--- src/rtl/sys_defs.sv ---
// Shared definitions for the outmap_writer drain path: window/beat sizes,
// the writer state encoding and a strobe helper.
package sys_defs;
   localparam int OUTMAP_BYTES  = 16;
   localparam int WR_BEAT_BYTES = 8;

   typedef enum logic [1:0] {
      IDLE    = 2'd0,
      COLLECT = 2'd1,
      WRITE   = 2'd2,
      DONE    = 2'd3
   } WRITER_STATE;

   // Low n bits set, n in 0..8
   function automatic logic [7:0] strb_mask(input logic [3:0] n);
      logic [8:0] m;
      m = (9'd1 << n) - 9'd1;
      return m[7:0];
   endfunction
endpackage

--- src/rtl/outmap_writer_beat_packer.sv ---
// Combinational merge of the oldest window bytes into the partially filled
// beat; take is bounded by window occupancy, beat space and bytes left.
module beat_packer
   import sys_defs::*;
#(
   parameter int OUT_BYTES = OUTMAP_BYTES,
   parameter int CNT_W     = 20
) (
   input  logic [3:0]                 fill,
   input  logic [CNT_W-1:0]           remaining,
   input  logic [OUT_BYTES-1:0][7:0]  window,
   input  logic [4:0]                 valid_num,
   input  logic [7:0][7:0]            beat_in,
   output logic [4:0]                 take,
   output logic [3:0]                 fill_next,
   output logic [7:0][7:0]            beat_out,
   output logic [7:0]                 strb_out
);
   logic [4:0] vn_c;
   logic [4:0] space;
   logic [4:0] take_lim;

   always_comb begin
      vn_c     = (valid_num > 5'd16) ? 5'd16 : valid_num;
      space    = 5'd8 - {1'b0, fill};
      take_lim = (vn_c < space) ? vn_c : space;
      take     = take_lim;
      if (remaining < {{(CNT_W-5){1'b0}}, take_lim})
         take = remaining[4:0];
      fill_next = fill + take[3:0];
      strb_out  = strb_mask(fill_next);
   end

   // Beat byte k receives window byte k-fill when it lies in the new span
   for (genvar k = 0; k < WR_BEAT_BYTES; k++) begin : g_byte
      localparam logic [4:0] K = 5'(k);
      logic [4:0] idx;
      always_comb begin
         idx         = K - {1'b0, fill};
         beat_out[k] = beat_in[k];
         if (K >= {1'b0, fill} && K < ({1'b0, fill} + take))
            beat_out[k] = window[idx[3:0]];
      end
   end
endmodule

--- src/rtl/outmap_writer.sv ---
// Drains the output_buffer window into 64-bit memory write beats; holds the
// control FSM, byte counters, address and the beat being assembled.
module outmap_writer
   import sys_defs::*;
#(
   parameter int OUT_BYTES  = OUTMAP_BYTES,
   parameter int BEAT_BYTES = WR_BEAT_BYTES,
   parameter int ADDR_W     = 32,
   parameter int CNT_W      = 20
) (
   input  logic                      clk,
   input  logic                      rst,
   input  logic                      start,
   input  logic [ADDR_W-1:0]         base_addr,
   input  logic [CNT_W-1:0]          total_bytes,
   input  logic [OUT_BYTES-1:0][7:0] outmap_data,
   input  logic [4:0]                outmap_data_valid_num,
   output logic [4:0]                valid_taken_num,
   output logic                      mem_wr_valid,
   output logic [ADDR_W-1:0]         mem_wr_addr,
   output logic [63:0]               mem_wr_data,
   output logic [7:0]                mem_wr_strb,
   input  logic                      mem_wr_ready,
   output logic                      busy,
   output logic                      done
);
   WRITER_STATE           state;
   logic [3:0]            fill;
   logic [CNT_W-1:0]      remaining;
   logic [ADDR_W-1:0]     addr;
   logic [7:0][7:0]       beat_q;
   logic [7:0]            strb_q;

   logic [4:0]            take;
   logic [3:0]            fill_next;
   logic [7:0][7:0]       beat_next;
   logic [7:0]            strb_next;
   logic [CNT_W-1:0]      rem_next;

   beat_packer #(.OUT_BYTES(OUT_BYTES), .CNT_W(CNT_W)) u_packer (
      .fill      (fill),
      .remaining (remaining),
      .window    (outmap_data),
      .valid_num (outmap_data_valid_num),
      .beat_in   (beat_q),
      .take      (take),
      .fill_next (fill_next),
      .beat_out  (beat_next),
      .strb_out  (strb_next)
   );

   assign rem_next = remaining - {{(CNT_W-5){1'b0}}, take};

   always_ff @(posedge clk or posedge rst) begin
      if (rst) begin
         state     <= IDLE;
         fill      <= '0;
         remaining <= '0;
         addr      <= '0;
         beat_q    <= '0;
         strb_q    <= '0;
      end else begin
         case (state)
            IDLE: if (start) begin
               addr      <= base_addr & ~ADDR_W'(7);
               remaining <= total_bytes;
               fill      <= '0;
               beat_q    <= '0;
               strb_q    <= '0;
               state     <= (total_bytes == '0) ? DONE : COLLECT;
            end
            COLLECT: begin
               beat_q    <= beat_next;
               strb_q    <= strb_next;
               fill      <= fill_next;
               remaining <= rem_next;
               if (fill_next == 4'(BEAT_BYTES) || rem_next == '0)
                  state <= WRITE;
            end
            WRITE: if (mem_wr_ready) begin
               addr   <= addr + ADDR_W'(BEAT_BYTES);
               fill   <= '0;
               beat_q <= '0;
               strb_q <= '0;
               state  <= (remaining == '0) ? DONE : COLLECT;
            end
            DONE: state <= IDLE;
            default: state <= IDLE;
         endcase
      end
   end

   // Beat fields are only exposed while offered; otherwise held at zero
   always_comb begin
      valid_taken_num = (state == COLLECT) ? take : 5'd0;
      mem_wr_valid    = (state == WRITE);
      mem_wr_addr     = addr;
      mem_wr_data     = (state == WRITE) ? beat_q : 64'd0;
      mem_wr_strb     = (state == WRITE) ? strb_q : 8'd0;
      busy            = (state != IDLE);
      done            = (state == DONE);
   end
endmodule
--- config.mk ---
export PLATFORM = asap7
export DESIGN_NAME = outmap_writer
export DESIGN_NICKNAME = d
export VERILOG_FILES = /design/src/rtl/sys_defs.sv /design/src/rtl/outmap_writer_beat_packer.sv /design/src/rtl/outmap_writer.sv
export SDC_FILE = /design/constraint.sdc
export NUM_CORES = 1
export LEC_CHECK = 0
export BUFFER_PORTS_ARGS = -buffer_cell BUFx2_ASAP7_75t_R
export CORE_MARGIN = 2.5
export CORE_UTILIZATION = 35
export CORNER = TC
export CTS_CLUSTER_SIZE = 28
export DETAILED_ROUTE_END_ITERATION = 8
export PLACE_DENSITY = 0.68
export SLEW_MARGIN = 20
export SYNTH_ARGS = -nofsm -noshare
export SYNTH_HDL_FRONTEND = slang
export SYNTH_HIERARCHICAL = 1
export SYNTH_MINIMUM_KEEP_SIZE = 0
export SYNTH_SLANG_ARGS = --single-unit
--- constraint.sdc ---
# times in ps, capacitances in fF
create_clock -name clk -period 1030 [get_ports clk]
set_input_delay 154.5 -clock clk [delete_from_list [all_inputs] [get_ports clk]]
set_output_delay 154.5 -clock clk [all_outputs]
set_load 2 [all_outputs]
# [Word-level counts from Yosys, hierarchy flattened]
# Index checks and enable logic that the tools add are counted.
[classes] n_addsub=14 muxes=50 shift=1 magnitude_cmp=27 n_reduce_logical=29 n_eq_ne=15
[op_table] operator="$bmux 8 s4" n=8
[op_table] operator="$mux 64" n=3
[op_table] operator="$pmux 64 s3" n=1
[op_table] operator="$mux 8" n=19
[op_table] operator="$mux 32" n=2
[op_table] operator="$pmux 32 s2" n=1
[op_table] operator="$logic_not 20->1" n=3
[op_table] operator="$lt 4x5->1 const B" n=8
[op_table] operator="$pmux 20 s2" n=1
[op_table] operator="$add 32x4->32 const B" n=1
[op_table] operator="$reduce_and 4->1" n=8
[op_table] operator="$pmux 8 s3" n=1
[op_table] operator="$lt 20x5->1" n=1
[op_table] operator="$lt 3x5->1 const A" n=4
[op_table] operator="$mux 20" n=1
[op_table] operator="$mux 5" n=4
[op_table] operator="$sub 20x5->20" n=1
[op_table] operator="$ne 2x1->1 const B" n=9
[op_table] operator="$ge 3x4->1 const A" n=4
[op_table] operator="$sub 3x4->4 const A" n=4
[op_table] operator="$pmux 4 s3" n=1
[op_table] operator="$lt 1x5->1 const A" n=2
[op_table] operator="$lt 2x5->1 const A" n=2
[op_table] operator="$mux 2" n=5
[op_table] operator="other kinds (24)" n=42
[word_totals] inputBits=189 output_inout_bits=112 wordCells=149 ff_bits=130

# [Longest topological paths before layout]
# Gate-level depths: netlist of the first run.
[depth] depth_word=11 ltp_mapped=24 mapped_depth_nobuf=19

# [By module]
# Netlist of the first run, hierarchy kept.
[by_module_without_submodules] module="beat_packer" n_inst=1 cells_per_inst=1167 seq_area_each_um2=0.000 area_each_um2=114.088
[by_module_without_submodules] module="outmap_writer" n_inst=1 cells_per_inst=814 seq_area_each_um2=48.143 area_each_um2=109.831

# [Least setup slack after synthesis of the first run]
# OpenSTA, ideal clock, no wires.
[synth_timing] path_kind="input to register" from="input outmap_data_valid_num[2]" to="register beat_q[16] (netlist name)" required_ps=1008.3 arrival_ps=772.3 setup_ps=21.7 path_slack_ps=236.1 stages=20 cell_sequence="INVx1 AO22x1 AO222x2 BUFx3 OAI21x1 AO21x1 XNOR2x2 AO211x2 BUFx3 AO21x1 OA211x2 FAx1 XNOR2x2 OR3x1 AND2x2 AND3x1 BUFx2 NAND3x2 AO211x2 AO32x1"
[synth_between] elab_chain_cells=11
[synth_lines] element="from (decl)" line_no="outmap_writer.sv:17" rtl="input logic [4:0] outmap_data_valid_num,"
[synth_lines] element="$gt 5x5->1" line_no="outmap_writer_beat_packer.sv:24" rtl="vn_c = (valid_num > 5'd16) ? 5'd16 : valid_num;"
[synth_lines] element="$mux 5 (*)" line_no="outmap_writer_beat_packer.sv:24"
[synth_lines] element="$lt 5x5->1" line_no="outmap_writer_beat_packer.sv:26" rtl="take_lim = (vn_c < space) ? vn_c : space;"
[synth_lines] element="$mux 5 (*)" line_no="outmap_writer_beat_packer.sv:26"
[synth_lines] element="$lt 20x5->1" line_no="outmap_writer_beat_packer.sv:28" rtl="if (remaining < {{(CNT_W-5){1'b0}}, take_lim})"
[synth_lines] element="$mux 5 (*)" line_no="outmap_writer_beat_packer.sv:28"
[synth_lines] element="$add 4x5->5 (*)" line_no="outmap_writer_beat_packer.sv:41" rtl="if (K >= {1'b0, fill} && K < ({1'b0, fill} + take))"
[synth_lines] element="$lt 2x5->1 (*)" line_no="outmap_writer_beat_packer.sv:41"
[synth_lines] element="$logic_and 1x1->1 (*)" line_no="outmap_writer_beat_packer.sv:41"
[synth_lines] element="$ne 2x1->1 (no source line) (*)"
[synth_lines] element="$reduce_and 4->1 (no source line) (*)"
[synth_lines] element="to (signal assigned)" line_no="outmap_writer.sv:73" rtl="beat_q <= beat_next;"
[synth_lines] element="to (decl)" line_no="outmap_writer.sv:31" rtl="logic [7:0][7:0] beat_q;"
# Every way passes the cells marked *; elsewhere a longest branch is shown, timed or not.
# A chain may end at the register's enable or synchronous reset.

# [Worst setup path in the final report of the first run]
[layout_timing] from="register fill[2]" to="register beat_q[2] (netlist name)"
[layout_between] elab_chain_cells=10 word_cells_on_any_way=16
[layout_lines] element="from (decl)" line_no="outmap_writer.sv:28" rtl="logic [3:0] fill;"
[layout_lines] element="from (signal assigned)" line_no="outmap_writer.sv:75" rtl="fill <= fill_next;"
[layout_lines] element="$sub 4x4->5 (*)" line_no="outmap_writer_beat_packer.sv:25" rtl="space = 5'd8 - {1'b0, fill};"
[layout_lines] element="$lt 5x5->1" line_no="outmap_writer_beat_packer.sv:26"
[layout_lines] element="$mux 5 (*)" line_no="outmap_writer_beat_packer.sv:26"
[layout_lines] element="$lt 20x5->1" line_no="outmap_writer_beat_packer.sv:28"
[layout_lines] element="$mux 5 (*)" line_no="outmap_writer_beat_packer.sv:28"
[layout_lines] element="net take[1]" line_no="outmap_writer.sv:34" rtl="logic [4:0] take;"
[layout_lines] element="$add 4x5->5 (*)" line_no="outmap_writer_beat_packer.sv:41"
[layout_lines] element="$lt 1x5->1 (*)" line_no="outmap_writer_beat_packer.sv:41"
[layout_lines] element="$logic_and 1x1->1 (*)" line_no="outmap_writer_beat_packer.sv:41"
[layout_lines] element="$ne 2x1->1 (no source line) (*)"
[layout_lines] element="$reduce_and 4->1 (no source line) (*)"
# Mark *: on every way through the listed nets, which the timed path passes. The rest lies on a longest branch. The select of a mux whose other input is x is not followed.

==> results of run 1 <==
## worst min path at each step
stage / startpoint / end / slack [ps]
after floorplan: remaining[7] / remaining[7] / 60
after global placement: remaining[7] / remaining[7] / 62
after detailed placement: remaining[7] / remaining[7] / 63
after CTS: remaining[7] / remaining[7] / 63
after global routing: mem_wr_addr[13] / mem_wr_addr[13] / 66
final: remaining[7] / remaining[7] / 63
## stage by stage
stage               worst slack [ps]  total power, uW  cell area (sq um)  hold WS (ps)
floorplan                      236.1             1884              229.5         60.16
global placement               138.9             2035              244.9         62.06
detailed placement             130.2             2057              244.9         62.76
CTS                            148.4             2267              252.0         63.07
global route                   119.2             2376              254.1         66.03
finish                         139.6             2303              254.1         63.37
## power by group
part / switching [uW] / total, uW / internal, uW
clock: 72.3 / 208 / 135
sequential: 52.5 / 293 / 241
combinational: 1020 / 1800 / 782
total: 1150 / 2300 / 1160
## layout make-up
cell class | instances | area (sq um)
tie cells | 130 | 5.686
multi-input cells | 1380 | 148.9
fillers | 3063 | 372.3
clock inverters | 7 | 0.5832
inverters | 277 | 12.33
repair buffers | 318 | 25.14
well taps | 231 | 6.736
flip-flops and latches | 127 | 48.14
clock buffers | 25 | 6.561
## critical path, cell delays in order, from the launching register on
cell         delay [ps]
DFFASRHQNx1          56
INVx1                37
NOR2x2               55
AO22x1               46
AO222x2              57
OAI21x1              41
AO21x1               35
XNOR2x2              42
AO211x2              44
NAND3x1              39
AND2x2               45
FAx1                 66
BUFx3                41
INVx1                33
AOI21x1              34
AND3x1               60
NAND2x1              16
OR3x1                63
AO31x2               33
AO32x1               30
## per-layer routing
metal / vias up / global-route usage
M1: 7580 / -
M2: 11300 / 0.2086
M3: 1942 / 0.1635
M4: 186 / 0.05577
M5: 4 / 0.02399
M6: 0 / 0
M7: - / 0
## state kept, by name (all words and copies together), names as in the netlist
name	flops
beat_q	64
mem_wr_addr	29
remaining	20
strb_q	8
fill	4
state	2
## placed cells by master (no fill, tap or decap), types with 19 or more instances in the layout
cell type / instances
AND2x2: 76
AND3x1: 124
AND4x1: 22
AO21x1: 140
AO22x1: 19
AO32x1: 94
AOI21x1: 36
BUFx16f: 20
BUFx2: 296
DFFASRHQNx1: 127
INVx1: 269
NAND2x1: 151
NOR2x1: 46
OA211x2: 199
OA21x2: 92
OAI21x1: 35
OAI22x1: 19
OR2x2: 31
OR3x1: 98
OR4x1: 25
TIEHIx1: 127
XNOR2x2: 26
## logic make-up (layout without fill, tap and decap cells)
kind of cell | after synthesis | in the layout | share of synthesized area
buf+inv | 472 | 627 | 0.1197
fa+ha+maj | 2 | 2 | 0.001823
simple gates | 618 | 618 | 0.2541
flops | 127 | 127 | 0.2150
compound gates | 728 | 728 | 0.3861
xor+xnor | 32 | 32 | 0.02292
other cells | 2 | 130 | 0.0003907
==> run summary, run 1 <==
Nets = 2442
r2r startpoint = fill[2]
Tmin final = 890.4 ps
Final Setup Violations = 0
GR Util All Layers = 0.09175
relative slew slack = 0.2006
DR vias = 21010
clk buf depth = 2
TritonCTS clock tree = done
Die Ht = 30.29 um
Max VDD drop = 0.003814 V
Highest Clock Rate = 1123 MHz
Critical Path End Type = flop
total grt overflow = 0
Post-synth top cells = INVx1 (276), OA211x2 (199), BUFx2 (180)
Worst-path clk slew = 13 ps
Layout area overhead = 13.47%
fin cells = 2495
critical path class = reg2reg
Via density = 8.422
Async SR Flop Fraction = 1.000
routed length on M2 = 2563 um
largest cells by area after synthesis = DFFASRHQNx1 (22%), OA211x2 (10%), NAND2x1 (5.9%)
Root Buffer = BUFx8
Routed M3 length = 3202 um
top-count cell post-synth = INVx1
WP data required = 1102 ps
Arrival @ worst endpoint = 962 ps
top_reg_cell synth = DFFASRHQNx1
critical path launch point = fill[2]
ANT cells = 0
placed insts = 2455
max_cap viols = 0
Worst R2R End = beat_q[2]
Die Wd = 30.29 um
register area share after synthesis = 0.2150
CTS Buf Count = 17
Final Slew Violations = 0
WL/cell = 2.992 um
CTS resizes = 0
share of layout cells above drive strength 1 = 0.3679
WHS Path Cells = 1
LEAKAGE = 0.1868 uW
top-area cell type share of the netlist area = 0.2150
post-CTS setup buffers = 0
GP Congestion = 0.6315
Top Ports = 301
hold buffers post-CTS = 0
Synth area leader = DFFASRHQNx1
R2R cell count = 19
Port Buf Inserts = 294
detailed-route DRC error count = 0
unrepaired setup endpoints after global routing = no
Starting Density = 0.3575
M4 Wirelength = 1418 um
post-route ant nets = 0
Yosys reg bits = 127
PwrDens = 9066 nW/um^2
crit share post-route = 0.8644
HP Class = reg2reg
status = finished clean
setup_tns = 0 ps
gate count of the mapped netlist = 1981
number of global-route vias before repair = 17730
detailed-placement wirelength estimate = 5733 um
DIE AREA = 917.7 sq um
end-of-flow core utilization = 0.4056
H-tree depth = 4
Final Hold Violating Endpoints = 0
Worst-Margin Slew = 255.8 ps
Routed WL = 7465 um
Unique masters post-synth = 47
crit path to = beat_q[2]
post-synthesis cell area = 223.9 sq um
# rows = 92
maximum fanout along the worst path = 19
yosys warns = 33
Detailed Routing Iterations Pass 1 = 4
Startpoint Class = flop
first-pass GRT wire length = 10650 um
Final Skew = 12.31 ps
clock tree sinks = 127
synthesized area per cell = 0.1130 sq um
DR iter-0 viols = 701
reg2reg setup slack = 140 ps
largest net degree at the start of global routing = 132
Core ar. = 626.4 sq um
clock latency on the worst-skew pair = 84 ps
No activity file was read; power rests on OpenSTA's default activity.
==> run 2, diff against run 1 <==
--- a/config.mk
+++ b/config.mk
@@ -6,12 +6,15 @@
 export NUM_CORES = 1
 export LEC_CHECK = 0
 export BUFFER_PORTS_ARGS = -buffer_cell BUFx2_ASAP7_75t_R
+export CELL_PAD_IN_SITES_DETAIL_PLACEMENT = 0
+export CELL_PAD_IN_SITES_GLOBAL_PLACEMENT = 1
+export CORE_ASPECT_RATIO = 0.7
 export CORE_MARGIN = 2.5
 export CORE_UTILIZATION = 35
 export CORNER = TC
 export CTS_CLUSTER_SIZE = 28
 export DETAILED_ROUTE_END_ITERATION = 8
-export PLACE_DENSITY = 0.68
+export PLACE_DENSITY = 0.75
 export SLEW_MARGIN = 20
 export SYNTH_ARGS = -nofsm -noshare
 export SYNTH_HDL_FRONTEND = slang
==> run 2 against run 1 <==
Against the previous run: cell count down 1.6%; sequential share of layout area up 0.12 points; sequential power about the same; register-to-register slack worse by 24 ps; critical path depth down 1; clock skew down 4.4 ps; die area up 0.44%; critical endpoint is now beat_q[1].
==> run summary, run 2 (same netlist as run 1, synthesis figures left out) <==
pre-CTS setup slack = 126.6 ps (-3.629 ps)
Max VDD drop = 0.003685 V (-3.4%)
CTS Buf Count = 17 (unchanged)
setup_tns = 0 ps (unchanged)
M4 Wirelength = 1054 um (-26%)
final setup margin = 116.0 ps (-23.63 ps)
design area = 252.4 sq um (-0.65%)
WP data required = 1100 ps (-2 ps)
Routed M3 length = 3539 um (+11%)
relative slew slack = 0.3221 (+0.1215)
DR iter-0 viols = 640 (-8.7%)
post-CTS setup buffers = 0 (unchanged)
Final Skew = 7.893 ps (-4.419 ps)
max_cap viols = 0 (unchanged)
max FFs per register = 64 (unchanged)
GP Congestion = 0.6104 (-3.3%)
Nets = 2439 (-0.12%)
ANT cells = 0 (unchanged)
Die Wd = 35.23 um (+16%)
end-of-flow core utilization = 0.4022 (-0.003393)
Routed WL = 7862 um (+5.3%)
routed length on M2 = 2628 um (+2.5%)
share of layout cells above drive strength 1 = 0.3671 (-0.0008387)
Final Slew Violations = 0 (unchanged)
GR Util All Layers = 0.09696 (+0.005212)
Tmin final = 914.0 ps (+23.63 ps)
Root Buffer = BUFx8
largest net degree at the start of global routing = 161 (+22%)
commonest cells after routing, fill and taps aside = BUFx2 (294), INVx1 (269), OA211x2 (199)
crit share post-route = 0.8874 (+0.02294)
critical path class = reg2reg
maximum fanout along the worst path = 64 (+45)
Worst-Margin Slew = 216.9 ps (-38.89 ps)
Starting Density = 0.3568 (-0.0006562)
most common cell after layout, fill and taps aside = BUFx2
hold buffers post-CTS = 0 (unchanged)
dpl cell area = 243.9 sq um (-0.39%)
Via density = 8.731 (+3.7%)
first-pass GRT wire length = 11070 um (+3.9%)
H-tree depth = 4 (unchanged)
Die Ht = 26.16 um (-14%)
Arrival @ worst endpoint = 984 ps (+22 ps)
Highest Clock Rate = 1094 MHz (-2.6%)
TritonCTS clock tree = done
unrepaired setup endpoints after global routing = no
LEAKAGE = 0.1858 uW (-0.56%)
Final Hold Violating Endpoints = 0 (unchanged)
WL/cell = 3.204 um (+7.1%)
Top Ports = 301 (unchanged)
total grt overflow = 0 (unchanged)
Startpoint Class = flop
clock tree sinks = 127 (unchanged)
Final Setup Violations = 0 (unchanged)
clock latency on the worst-skew pair = 81 ps (-3 ps)
# rows = 77 (-16%)
PwrDens = 9161 nW/um^2 (+1.0%)
HP Class = reg2reg
CTS resizes = 0 (unchanged)
Core ar. = 627.6 sq um (+0.18%)
detailed-placement wirelength estimate = 6031 um (+5.2%)
Largest Register = beat_q
Port Buf Inserts = 294 (unchanged)
Critical Path End Type = flop
Layout area overhead = 12.72%
status = finished clean
detailed-route DRC error count = 0 (unchanged)
DR vias = 21430 (+2.0%)
clk buf depth = 2 (unchanged)
Worst-path clk slew = 14 ps (about the same)
DIE AREA = 921.7 sq um (+0.44%)
post-route ant nets = 0 (unchanged)
number of global-route vias before repair = 18390 (+3.7%)
Detailed Routing Iterations Pass 1 = 4 (unchanged)
-- run 2: changes by cell type in the layout (fill, tap and decap cells not counted), sizes merged --
cell and delta:
BUF -9, CKINVDC +2, INV +4
-- run 2: path summary, 6_finish.rpt --
check,slack (ps),to,from,cells after the start
hold / removal,64,remaining[18],remaining[18],1
hold reg to reg,64,remaining[18],remaining[18],1
min in group asynchronous,103,mem_wr_addr[17],rst,2
max in group asynchronous,765,beat_q[49],rst,3
setup / recovery,116,beat_q[1],fill[1],18
setup reg to reg,116,beat_q[1],fill[1],18
-- run 2: where the power goes --
group | switching (uW) | internal (uW) | leakage, uW
registers | 52.0 | 241 | 0.0217
logic | 1040 | 779 | 0.154
clock network | 80.7 | 123 | 0.0105
total | 1170 | 1140 | 0.186
-- run 2: layer usage --
metal | track usage | share of wire
M2 | 0.2112 | 0.33
M3 | 0.1825 | 0.45
M4 | 0.03666 | 0.13
M5 | 0.04581 | 0.081
M6 | 0 | 0
M7 | 0 | 0
-- run 2: cell type report --
cell class                      count  area [sq um]
Multi-Input combinational cell   1380         148.9
Clock inverter                     13         1.691
Fill cell                        3243         375.2
Clock buffer                       19         5.657
Inverter                          277         12.33
Timing Repair Buffer              315         24.38
Tap cell                          193         5.628
Tie cell                          130         5.686
Sequential cell                   127         48.14
-- run 2: metrics by stage --
step / instances / hold WS [ps] / power (uW)
final: 2454 / 64.07 / 2312
after global routing: 2454 / 67.45 / 2390
after CTS: 2450 / 64.42 / 2284
after detailed placement: 2418 / 64.64 / 2078
after global placement: 2418 / 64.66 / 2061
after floorplan: 2109 / 60.16 / 1884
-- run 2: worst max-delay path, stage by stage, from the launching register on --
cell         delay [ps]
DFFASRHQNx1          63
INVx3                60
NOR2x1               68
AO222x2              68
OAI21x1              40
AO21x1               36
XNOR2x2              43
AO211x2              44
NAND3x1              39
AND2x2               45
FAx1                 71
BUFx3                43
INVx1                32
AOI21x1              31
AND3x1               57
NAND2x1              15
OR3x1                63
AO31x2               32
AO32x1               31
